**src/rtl/font_rom_arbiter_if.sv**
```systemverilog
// font_rom_arbiter_if: requester, ROM and response signals of the font ROM arbiter.
interface font_rom_arbiter_if #(parameter int N_REQ = 4, ADDR_W = 11, DATA_W = 8);
  logic [N_REQ-1:0] req, req_burst, gnt, rsp_valid;
  logic [N_REQ*ADDR_W-1:0] req_addr;
  logic [ADDR_W-1:0] rom_addr;
  logic rom_en, rsp_last;
  logic [DATA_W-1:0] rom_data, rsp_data;
  modport slave (
    input req, req_burst, req_addr, rom_data,
    output gnt, rom_addr, rom_en, rsp_valid, rsp_data, rsp_last
  );
  modport master (
    output req, req_burst, req_addr, rom_data,
    input gnt, rom_addr, rom_en, rsp_valid, rsp_data, rsp_last
  );
endinterface

```
**src/rtl/font_rom_arbiter.sv**
```systemverilog
// font_rom_arbiter: round-robin sharing of one synchronous font ROM, single-row reads or 16-row bursts.
module font_rom_arbiter #(parameter int N_REQ = 4, ADDR_W = 11, DATA_W = 8) (
  input logic Clk,
  input logic Reset_n,
  font_rom_arbiter_if.slave bus
);
  localparam int IW = $clog2(N_REQ);
  typedef enum logic {IDLE, BURST} state_t;
  state_t state, state_nx;
  logic [IW-1:0] last_winner, owner, win, idx;
  logic [3:0] row;
  logic [ADDR_W-1:0] base;
  logic found, grant, rsp_last_q;
  logic [N_REQ-1:0] rsp_valid_q;
  always_comb begin
    found = 1'b0;
    win = '0;
    idx = '0;
    for (int k = 1; k <= N_REQ; k++) begin
      idx = IW'((int'(last_winner) + k) % N_REQ);
      if (!found && bus.req[idx]) begin
        found = 1'b1;
        win = idx;
      end
    end
  end
  // gating with Reset_n keeps gnt/rom_en low for the whole reset, even with req held
  assign grant = (state == IDLE) && Reset_n && found;
  always_comb begin
    state_nx = state;
    bus.gnt = '0;
    bus.rom_en = 1'b0;
    bus.rom_addr = '0;
    if (state == BURST) begin
      bus.rom_en = 1'b1;
      bus.rom_addr = base + ADDR_W'(row);
      state_nx = (row == 4'd15) ? IDLE : BURST;
    end else if (grant) begin
      bus.gnt[win] = 1'b1;
      bus.rom_en = 1'b1;
      bus.rom_addr = bus.req_addr[win*ADDR_W +: ADDR_W];
      state_nx = bus.req_burst[win] ? BURST : IDLE;
    end
  end
  always_ff @(posedge Clk or negedge Reset_n) begin
    if (!Reset_n) begin
      state <= IDLE;
      last_winner <= IW'(N_REQ - 1);
      owner <= '0;
      row <= '0;
      base <= '0;
      rsp_valid_q <= '0;
      rsp_last_q <= 1'b0;
    end else begin
      state <= state_nx;
      rsp_valid_q <= '0;
      rsp_last_q <= 1'b0;
      if (state == BURST) begin
        row <= row + 4'd1;
        rsp_valid_q[owner] <= 1'b1;
        rsp_last_q <= (row == 4'd15);
      end else if (grant) begin
        last_winner <= win;
        owner <= win;
        base <= bus.req_addr[win*ADDR_W +: ADDR_W];
        row <= 4'(bus.req_burst[win]);
        rsp_valid_q[win] <= 1'b1;
        rsp_last_q <= !bus.req_burst[win];
      end
    end
  end
  assign bus.rsp_valid = rsp_valid_q;
  assign bus.rsp_last = rsp_last_q;
  assign bus.rsp_data = DATA_W'(bus.rom_data);
endmodule

```
**src/flat_wrapper.sv**
```systemverilog
// flat-port wrapper written by rule: the top's interface ports become plain ports
module font_rom_arbiter_flat 
#(parameter int N_REQ = 4, ADDR_W = 11, DATA_W = 8)
  (Clk, Reset_n, bus_req, bus_req_burst, bus_req_addr, bus_rom_data, bus_gnt, bus_rom_addr, bus_rom_en, bus_rsp_valid, bus_rsp_data, bus_rsp_last);
  font_rom_arbiter_if #(.N_REQ(N_REQ), .ADDR_W(ADDR_W), .DATA_W(DATA_W)) bus_i ();
  input logic Clk;
  input logic Reset_n;
  input wire logic [$bits(bus_i.req)-1:0] bus_req;
  input wire logic [$bits(bus_i.req_burst)-1:0] bus_req_burst;
  input wire logic [$bits(bus_i.req_addr)-1:0] bus_req_addr;
  input wire logic [$bits(bus_i.rom_data)-1:0] bus_rom_data;
  output wire logic [$bits(bus_i.gnt)-1:0] bus_gnt;
  output wire logic [$bits(bus_i.rom_addr)-1:0] bus_rom_addr;
  output wire logic [$bits(bus_i.rom_en)-1:0] bus_rom_en;
  output wire logic [$bits(bus_i.rsp_valid)-1:0] bus_rsp_valid;
  output wire logic [$bits(bus_i.rsp_data)-1:0] bus_rsp_data;
  output wire logic [$bits(bus_i.rsp_last)-1:0] bus_rsp_last;
  assign bus_i.req = bus_req;
  assign bus_i.req_burst = bus_req_burst;
  assign bus_i.req_addr = bus_req_addr;
  assign bus_i.rom_data = bus_rom_data;
  assign bus_gnt = bus_i.gnt;
  assign bus_rom_addr = bus_i.rom_addr;
  assign bus_rom_en = bus_i.rom_en;
  assign bus_rsp_valid = bus_i.rsp_valid;
  assign bus_rsp_data = bus_i.rsp_data;
  assign bus_rsp_last = bus_i.rsp_last;
  font_rom_arbiter #(.N_REQ(N_REQ), .ADDR_W(ADDR_W), .DATA_W(DATA_W)) u_core (.Clk(Clk), .Reset_n(Reset_n), .bus(bus_i));
endmodule
```
**config.mk**
```make
export PLATFORM = asap7
export DESIGN_NAME = font_rom_arbiter_flat
export DESIGN_NICKNAME = d
export VERILOG_FILES = /design/src/rtl/font_rom_arbiter_if.sv /design/src/rtl/font_rom_arbiter.sv /design/src/flat_wrapper.sv
export SDC_FILE = /design/constraint.sdc
export NUM_CORES = 1
export LEC_CHECK = 0
export CORE_ASPECT_RATIO = 1.5
export CORE_MARGIN = 1
export CORE_UTILIZATION = 68
export CORNER = BC
export DETAILED_ROUTE_END_ITERATION = 10
export DONT_BUFFER_PORTS = 1
export PLACE_DENSITY_LB_ADDON = 0.08
export SLEW_MARGIN = 20
export SYNTH_ARGS = -nofsm -noshare
export SYNTH_HDL_FRONTEND = slang
export SYNTH_SLANG_ARGS = --single-unit
export TNS_END_PERCENT = 10
```
**constraint.sdc**
```tcl
# times in ps, capacitances in fF
create_clock -name Clk -period 570 [get_ports Clk]
set_input_delay 0 -clock Clk [delete_from_list [all_inputs] [get_ports Clk]]
set_output_delay 0 -clock Clk [all_outputs]
set_load 5 [all_outputs]
```
==> parameters.txt, run 1 <==
Parameter                              Value

Final layout
  Total area of multi-input combinational cells ... 20.25 um^2
  Commonest non-fill, non-tap cell in the layout ... BUFx2_ASAP7_75t_R
  Most frequent cells in the layout ... BUFx2_ASAP7_75t_R (67), OA21x2_ASAP7_75t_R (27), AO21x1_ASAP7_75t_R (26), DFFASRHQNx1_ASAP7_75t_R (25), TIEHIx1_ASAP7_75t_R (25)
  Number of filler cells placed in the layout ... 244
  Final layout net count ... 373
  Proportion of layout cells with a drive suffix above 1 ... 45.13%
  Register cell area after layout ... 9.477 um^2
  Antenna Cells ... 0
  Area delta synth->final ... 15.45%

Timing
  Setup ws final ... 271.1 ps
  Sum of negative setup slack ... 0 ps
  Setup Skew ... 3.358 ps
  Hold slack final ... 0.1029 ps
  F_max ... 3346 MHz
  Crit share post-route ... 52.43%
  Setup repair after global routing missed its margin ... false
  Number of max-slew violations in the final report ... 0
  Fin crit period ... 298.9 ps
  Hold Violations, Final ... 0
  Max_slew headroom ... 64.28%
  Slew at the pin closest to its max-slew limit ... 114.3 ps
  Final Setup Violations ... 0

Setup path
  Most Frequent Cell on Critical Path ... MAJx2_ASAP7_75t_R
  Maximum cell stage delay along the critical path ... 67 ps
  Reg-to-reg startpoint ... u_core.last_winner[1]
  Max Fanout on Critical Path ... 8
  WP data required ... 570 ps
  Type of the worst setup path ... reg -> out
  Launching element type of the critical path ... register
  Origin of the worst setup path ... u_core.row[0]
  Data arrival time of the worst path ... 299 ps
  Worst reg2reg path depth ... 9
  Crit path max-delay cell type ... DFFASRHQNx1_ASAP7_75t_R
  Setup crit end kind ... output pin
  List of cells traversed by the critical path ... OR2x2, FAx1, INVx2, MAJx2, MAJx2, OR3x1, XNOR2x2, AO221x1

Power
  Cell Pwr Density ... 15520 mW/mm^2
  Static Leak ... 18.32 nW
  Sum of internal, switching and leakage power ... 596.7 uW
  Highest ir drop seen on vdd ... 7.904 mV

Die
  Die outline area ... 81.57 um^2
  Die Span X ... 7.715 um
  Area inside the core boundary ... 47.46 um^2
  Initial Util ... 70.20%
  Number of ports placed on the die boundary ... 91
  Number of placement rows ... 31
  Die extent in y ... 10.57 um

Clocking
  Sink Count ... 25
  Post-CTS setup-driven buffer insertion count ... 0
  CTS max path bufs ... 2
  Clock-pin slew of the registers on the worst-case setup and hold paths ... 32 ps
  Quantity of gates resized following cts ... 0
  Root Buffer ... BUFx2_ASAP7_75t_R
  Depth of the CTS H-tree ... 1
  Clock latency on the worst-skew pair ... 37 ps
  Total clock buffers created by CTS ... 3
  CTS tree ... built

Logic synthesis
  Unique cell type count in the Yosys netlist ... 39
  Sequential fraction of the synthesis area ... 28.45%
  Cell count after synthesis ... 245
  Post-synthesis average cell area ... 0.1360 um^2
  Area of the mapped netlist ... 33.32 um^2
  Synth warn ... 1
  Number of register bits inferred by synthesis ... 25

Route
  Number of vias per cell ... 7.541
  Drt drc ... 0
  Drt first pass iters ... 4
  Routed WL ... 777 um
  Number of nets still failing antenna checks after routing ... 0
  Via count ... 2790
  Post-DR wirelength/cell ... 2.100 um
  Number of DRC markers after the initial detailed-route iteration ... 120

Global route
  Total congestion overflow after global routing ... 0
  Global-route wire length before repair ... 1226 um
  Number of global-route vias before repair ... 2625
  Pin count of the biggest net entering global routing ... 26
  GRT Util Overall ... 11.47%

Flow run
  Max-cap violations ... 0

Placed design
  Dpl ws ... 318.0 ps
  Count of input and output buffers ... 0
  Post-detailed-placement half-perimeter wirelength ... 522.3 um
  Weighted congestion reported at the end of routability-driven placement ... 0.5280

Hold path
  Worst Hold Launch ... bus_rom_data[1]
  Class of the tightest hold or removal check ... in -> out
  Worst hold stages ... 0

Run status
  Status ... completed
==> cell families (layout without fill, tap and decap cells) <==
family | count (synthesis) | count (layout) | share of synthesized area [%]
compound gates | 117 | 117 | 44.25
xor+xnor | 6 | 6 | 2.888
buf+inv | 49 | 88 | 10.63
simple gates | 43 | 43 | 11.64
flops | 25 | 25 | 28.45
fa+ha+maj | 4 | 4 | 2.013
other cells | 1 | 25 | 0.1313
==> through the flow <==
step | cell area [um^2] | std cells | util, %
after floorplan | 34.37 | 269 | -
after global placement | 33.58 | 303 | 70.75
after detailed placement | 33.58 | 303 | 70.75
after CTS | 38.39 | 369 | 80.89
after global routing | 38.46 | 370 | 81.04
final | 38.46 | 370 | 81.04
==> worst max-delay path: cells and delay by family (launching register included) <==
kind	cells	cell delay (ps)
compound gates	1	31
xor+xnor	1	23
fa+ha+maj	3	71
buf+inv	1	12
flops	1	67
simple gates	2	56
==> synth_stat cells (all sizes together) <==
cell type	count	area, um^2
OA22	2	0.2916
OA211	5	0.5832
FA	2	0.4082
AND3	13	1.152
AO222	2	0.3499
NAND2	6	0.5249
AO22	1	0.1312
NOR2	4	0.3499
OR2	4	0.3499
XNOR2	4	0.6415
XOR2	2	0.3208
OR3	5	0.4811
AOI221	1	0.2041
OAI21	13	1.516
AOI21	2	0.2333
AO32	4	0.4666
AO21	27	2.377
OAI22	3	0.4374
OA21	27	2.756
INV	21	0.9477
MAJ	2	0.2624
BUF	28	2.595
TIEHI	1	0.04374
AO221	11	1.633
AOI211	10	1.750
AO211	8	1.866
AOI22	1	0.1458
AND2	8	0.6998
OR4	3	0.3208
DFFASRHQN	25	9.477
==> repair_timing <==
item / CTS / global route
endpoints found under the setup margin: 0 / 0
endpoints found under the hold margin: 43 / 1
hold buffers: 62 / 1
==> layout make-up <==
cell class	instances	area share, %
repair buffers	63	11.94
tie cells	25	2.843
clock buffers	4	0.7582
multi-input cells	170	52.65
flip-flops and latches	25	24.64
well taps	62	4.701
inverters	21	2.464
==> registers in the layout (all words and copies together), names as in the netlist <==
name,count
u_core.owner,2
u_core.bus.rsp_last,1
u_core.state,1
u_core.last_winner,2
u_core.bus.rsp_valid,4
u_core.base,11
u_core.row,4
==> power breakdown <==
group          total, mW  internal, mW  switching (mW)  leakage [nW]
clock network     0.0300       0.00946          0.0206         0.174
registers          0.153         0.108          0.0448          2.87
logic              0.414         0.198           0.216          15.3
total              0.597         0.316           0.281          18.3
==> final timing paths <==
| path | end | slack (ps) |
|---|---|---|
| hold / removal | bus_rsp_data[1] | 0.1 |
| min in group asynchronous | u_core.base[9] | 8 |
| hold reg to reg | u_core.owner[0] | 45 |
| max in group asynchronous | u_core.last_winner[1] | 513 |
| setup / recovery | bus_rom_addr[7] | 271 |
| setup reg to reg | u_core.base[4] | 277 |
==> routing by layer <==
| metal | up-vias | part of all wire, % | GRT usage (%) | routed length, um |
|---|---|---|---|---|
| M7 | - | 0 | 0 | 0 |
| M6 | 0 | 0 | 0.3300 | 0 |
| M5 | 6 | 4.2 | 2.883 | 33 |
| M4 | 52 | 16 | 4.154 | 122 |
| M3 | 268 | 51 | 24.31 | 394 |
| M2 | 1472 | 29 | 24.06 | 225 |
| M1 | 992 | - | - | - |
Note: power is estimated with default switching activity, not from simulation.
==> run 2: changes to the inputs <==
--- a/config.mk
+++ b/config.mk
@@ -7,7 +7,7 @@
 export LEC_CHECK = 0
 export CORE_ASPECT_RATIO = 1.5
 export CORE_MARGIN = 1
-export CORE_UTILIZATION = 68
+export CORE_UTILIZATION = 57
 export CORNER = BC
 export DETAILED_ROUTE_END_ITERATION = 10
 export DONT_BUFFER_PORTS = 1
==> constraint.sdc (replaced) <==
# times in ps, capacitances in fF
create_clock -name Clk -period 260 [get_ports Clk]
set_input_delay 0 -clock Clk [delete_from_list [all_inputs] [get_ports Clk]]
set_output_delay 0 -clock Clk [all_outputs]
set_load 5 [all_outputs]
==> run 2 against run 1 <==
Compared with the run above:
- the flow now finishes with violations (setup timing)
- sequential power is 110% higher
- via count rose by 0.61%
- total power up 130%
- setup slack worse by 280 ps
- largest power group unchanged
==> parameters.txt, run 2 (synthesis results as in run 1) <==
Parameter                              Value

Flow run
  Max-cap violations ... 0 (unchanged)

Timing
  Final Setup Violations ... 3 (was 0)
  Setup Skew ... 2.423 ps (was 3.358 ps)
  F_max ... 3788 MHz
  Fin crit period ... 264.0 ps
  Sum of negative setup slack ... -8.317 ps (was 0 ps)
  Number of max-slew violations in the final report ... 0 (unchanged)
  Crit share post-route ... 101.5%
  Slew at the pin closest to its max-slew limit ... 82.95 ps (was 114.3 ps)
  Hold Violations, Final ... 0 (unchanged)
  Setup repair after global routing missed its margin ... true (was false)
  Max_slew headroom ... 74.08% (was 64.28%)
  Setup ws final ... -3.964 ps (was 271.1 ps)

Route
  Wire length on M2 ... 243 um (was 225 um)
  Detail Route M4 WL ... 115 um (was 122 um)
  Post-DR wirelength/cell ... 2.090 um (was 2.100 um)
  Routed WL ... 832 um (was 777 um)
  Number of vias per cell ... 7.053 (was 7.541)
  Via count ... 2807 (was 2790)
  Drt drc ... 0 (unchanged)
  Number of nets still failing antenna checks after routing ... 0 (unchanged)
  Drt first pass iters ... 4 (unchanged)
  M3 routed wirelength ... 421 um (was 394 um)
  Number of DRC markers after the initial detailed-route iteration ... 41 (was 120)

Setup path
  Slack of the worst reg-to-reg path ... 16 ps (was 277 ps)
  Max Fanout on Critical Path ... 5 (was 8)
  Launching element type of the critical path ... register (unchanged)
  Endpoint of the worst-slack reg-to-reg timing path ... u_core.base[6] (was u_core.base[4])
  WP data required ... 260 ps (was 570 ps)
  Setup crit end kind ... output pin (unchanged)
  Worst reg2reg path depth ... 10 (was 9)
  Reg-to-reg startpoint ... u_core.last_winner[1] (unchanged)
  Type of the worst setup path ... reg -> out (unchanged)
  Data arrival time of the worst path ... 264 ps (was 299 ps)

Hold path
  Class of the tightest hold or removal check ... in -> out (unchanged)
  Worst Hold Launch ... bus_rom_data[4] (was bus_rom_data[1])
  Worst hold stages ... 0 (unchanged)
  Hold worst-path end ... bus_rsp_data[4] (was bus_rsp_data[1])

Power
  Sw Ratio ... 45.77% (was 47.08%)
  Cell Pwr Density ... 34270 mW/mm^2 (was 15520 mW/mm^2)
  Portion of total power attributed to combinational logic ... 72.7% (was 69.3%)
  Highest ir drop seen on vdd ... 6.819 mV (was 7.904 mV)
  Switching component of the power ... 641.2 uW (was 280.9 uW)
  Static Leak ... 20.40 nW (was 18.32 nW)
  Fraction of power consumed by the clock network ... 4.7% (was 5.0%)
  Sequential cell fraction of total power ... 22.6% (was 25.7%)
  Sum of internal, switching and leakage power ... 1.401 mW (was 596.7 uW)
  Internal power ... 759.5 uW (was 315.8 uW)

Global route
  GRT Util Overall ... 10.98% (was 11.47%)
  Number of global-route vias before repair ... 2738 (was 2625)
  Total congestion overflow after global routing ... 0 (unchanged)
  Pin count of the biggest net entering global routing ... 26 (unchanged)
  Routing layer with the top usage in global route ... M3 (unchanged)
  Global Route M4 Usage ... 3.918% (was 4.154%)
  Global-route wire length before repair ... 1288 um (was 1226 um)
  M3 global-route usage ... 24.11% (was 24.31%)
  M2 usage ... 21.02% (was 24.06%)

Final layout
  Reg with most FFs ... u_core.base (unchanged)
  Total area of multi-input combinational cells ... 20.51 um^2 (was 20.25 um^2)
  Area delta synth->final ... 22.67% (was 15.45%)
  Final layout net count ... 395 (was 373)
  Number of filler cells placed in the layout ... 323 (was 244)
  Proportion of layout cells with a drive suffix above 1 ... 50.91% (was 45.13%)
  Commonest non-fill, non-tap cell in the layout ... BUFx2_ASAP7_75t_R (unchanged)
  Most frequent cells in the layout ... BUFx2_ASAP7_75t_R (72), OA21x2_ASAP7_75t_R (27), AO21x1_ASAP7_75t_R (25), DFFASRHQNx1_ASAP7_75t_R (25), TIEHIx1_ASAP7_75t_R (25) (was BUFx2_ASAP7_75t_R (67), OA21x2_ASAP7_75t_R (27), AO21x1_ASAP7_75t_R (26), DFFASRHQNx1_ASAP7_75t_R (25), TIEHIx1_ASAP7_75t_R (25))
  Register cell area after layout ... 9.477 um^2 (unchanged)
  Largest register FFs ... 11 (unchanged)
  Antenna Cells ... 0 (unchanged)

Clocking
  Clock latency on the worst-skew pair ... 37 ps (about the same)
  Clock-pin slew of the registers on the worst-case setup and hold paths ... 32 ps (about the same)
  Total clock buffers created by CTS ... 3 (unchanged)
  CTS max path bufs ... 2 (unchanged)
  Depth of the CTS H-tree ... 1 (unchanged)
  Sink Count ... 25 (unchanged)
  Root Buffer ... BUFx2_ASAP7_75t_R (unchanged)
  CTS tree ... built (unchanged)

Die
  Area inside the core boundary ... 57.01 um^2 (was 47.46 um^2)
  Number of placement rows ... 34 (was 31)
  Die extent in y ... 11.36 um (was 10.57 um)
  Die outline area ... 93.65 um^2 (was 81.57 um^2)
  Number of ports placed on the die boundary ... 91 (unchanged)
  Initial Util ... 58.44% (was 70.20%)
  Die Span X ... 8.242 um (was 7.715 um)

Placed design
  Count of input and output buffers ... 0 (unchanged)
  Post-detailed-placement half-perimeter wirelength ... 555.9 um (was 522.3 um)
  Weighted congestion reported at the end of routability-driven placement ... 0.5453 (was 0.5280)

Run status
  Violated checks ... setup timing
  Status ... complete, but fails checks (was completed)
## run 2: cell types whose count changed in the layout (fill, tap and decap cells not counted), moves of 2 or more
| cell | before | now |
|---|---|---|
| BUFx3_ASAP7_75t_R | 0 | 14 |
| AO221x1_ASAP7_75t_R | 9 | 4 |
| AO221x2_ASAP7_75t_R | 2 | 7 |
| BUFx2_ASAP7_75t_R | 67 | 72 |
| BUFx6f_ASAP7_75t_R | 0 | 2 |
## run 2: metal layers
layer | vias up | share of wire, %
M1 | 1036 | -
M2 | 1501 | 29
M3 | 217 | 51
M4 | 47 | 14
M5 | 6 | 6.0
M6 | 0 | 0
M7 | - | 0
## run 2: worst max-delay path by stage
stage / to / start / cells after the start / slack, ps
2_1_floorplan: bus_rom_addr[7] / u_core.row[0] / 9 / 21
3_3_place_gp: bus_rom_addr[7] / u_core.base[0] / 8 / 24
3_5_place_dp: bus_rom_addr[7] / u_core.base[0] / 8 / 22
4_1_cts: bus_rom_addr[7] / u_core.base[0] / 8 / -4
5_1_grt: bus_rom_addr[7] / u_core.base[0] / 8 / -10
6_report: bus_rom_addr[7] / u_core.base[0] / 8 / -4
## run 2: metrics by stage
stage | worst slack [ps] | hold WS [ps] | cell area, um^2 | util, % | instances
after CTS | -3.762 | 0.1027 | 40.46 | 70.97 | 395
final | -3.964 | 0.1025 | 40.87 | 71.69 | 398
after detailed placement | 22.14 | -16.30 | 34.63 | 60.74 | 319
after floorplan | 20.96 | -25.79 | 34.37 | - | 269
after global routing | -10.05 | 0.1188 | 40.87 | 71.69 | 398
after global placement | 23.98 | -16.37 | 34.63 | 60.74 | 319
## run 2: layout make-up
cell class,count,area share (%)
inverters,21,2.319
multi-input cells,170,50.20
clock buffers,3,0.5351
flip-flops and latches,25,23.19
repair buffers,85,16.02
tie cells,25,2.676
clock inverters,1,0.2141
well taps,68,4.852
## run 2: repair_timing
item / 4_1_cts / 5_1_grt
setup buffers: 4 / 2
gates resized for setup: 8 / 4
pin swaps: 2 / 5
setup endpoints to repair: 11 / 10
hold endpoints to repair: 44 / 2
hold buffers: 68 / 1
## run 2: power by group through the flow
stage          clock, mW  combinational (mW)  sequential [mW]
5_1_grt           0.0704                1.05            0.322
3_5_place_dp           0               0.850            0.323
3_3_place_gp           0               0.846            0.322
4_1_cts           0.0684               0.990            0.316
2_1_floorplan          0               0.833            0.307
6_report          0.0659                1.02            0.317
## run 2: critical path, cell delays in order, from the launching register on
cell,delay [ps]
DFFASRHQNx1_ASAP7_75t_R,48
OR2x2_ASAP7_75t_R,21
FAx1_ASAP7_75t_R,19
INVx2_ASAP7_75t_R,10
MAJx2_ASAP7_75t_R,21
MAJx2_ASAP7_75t_R,26
OR3x1_ASAP7_75t_R,29
XNOR2x2_ASAP7_75t_R,23
AO221x2_ASAP7_75t_R,28
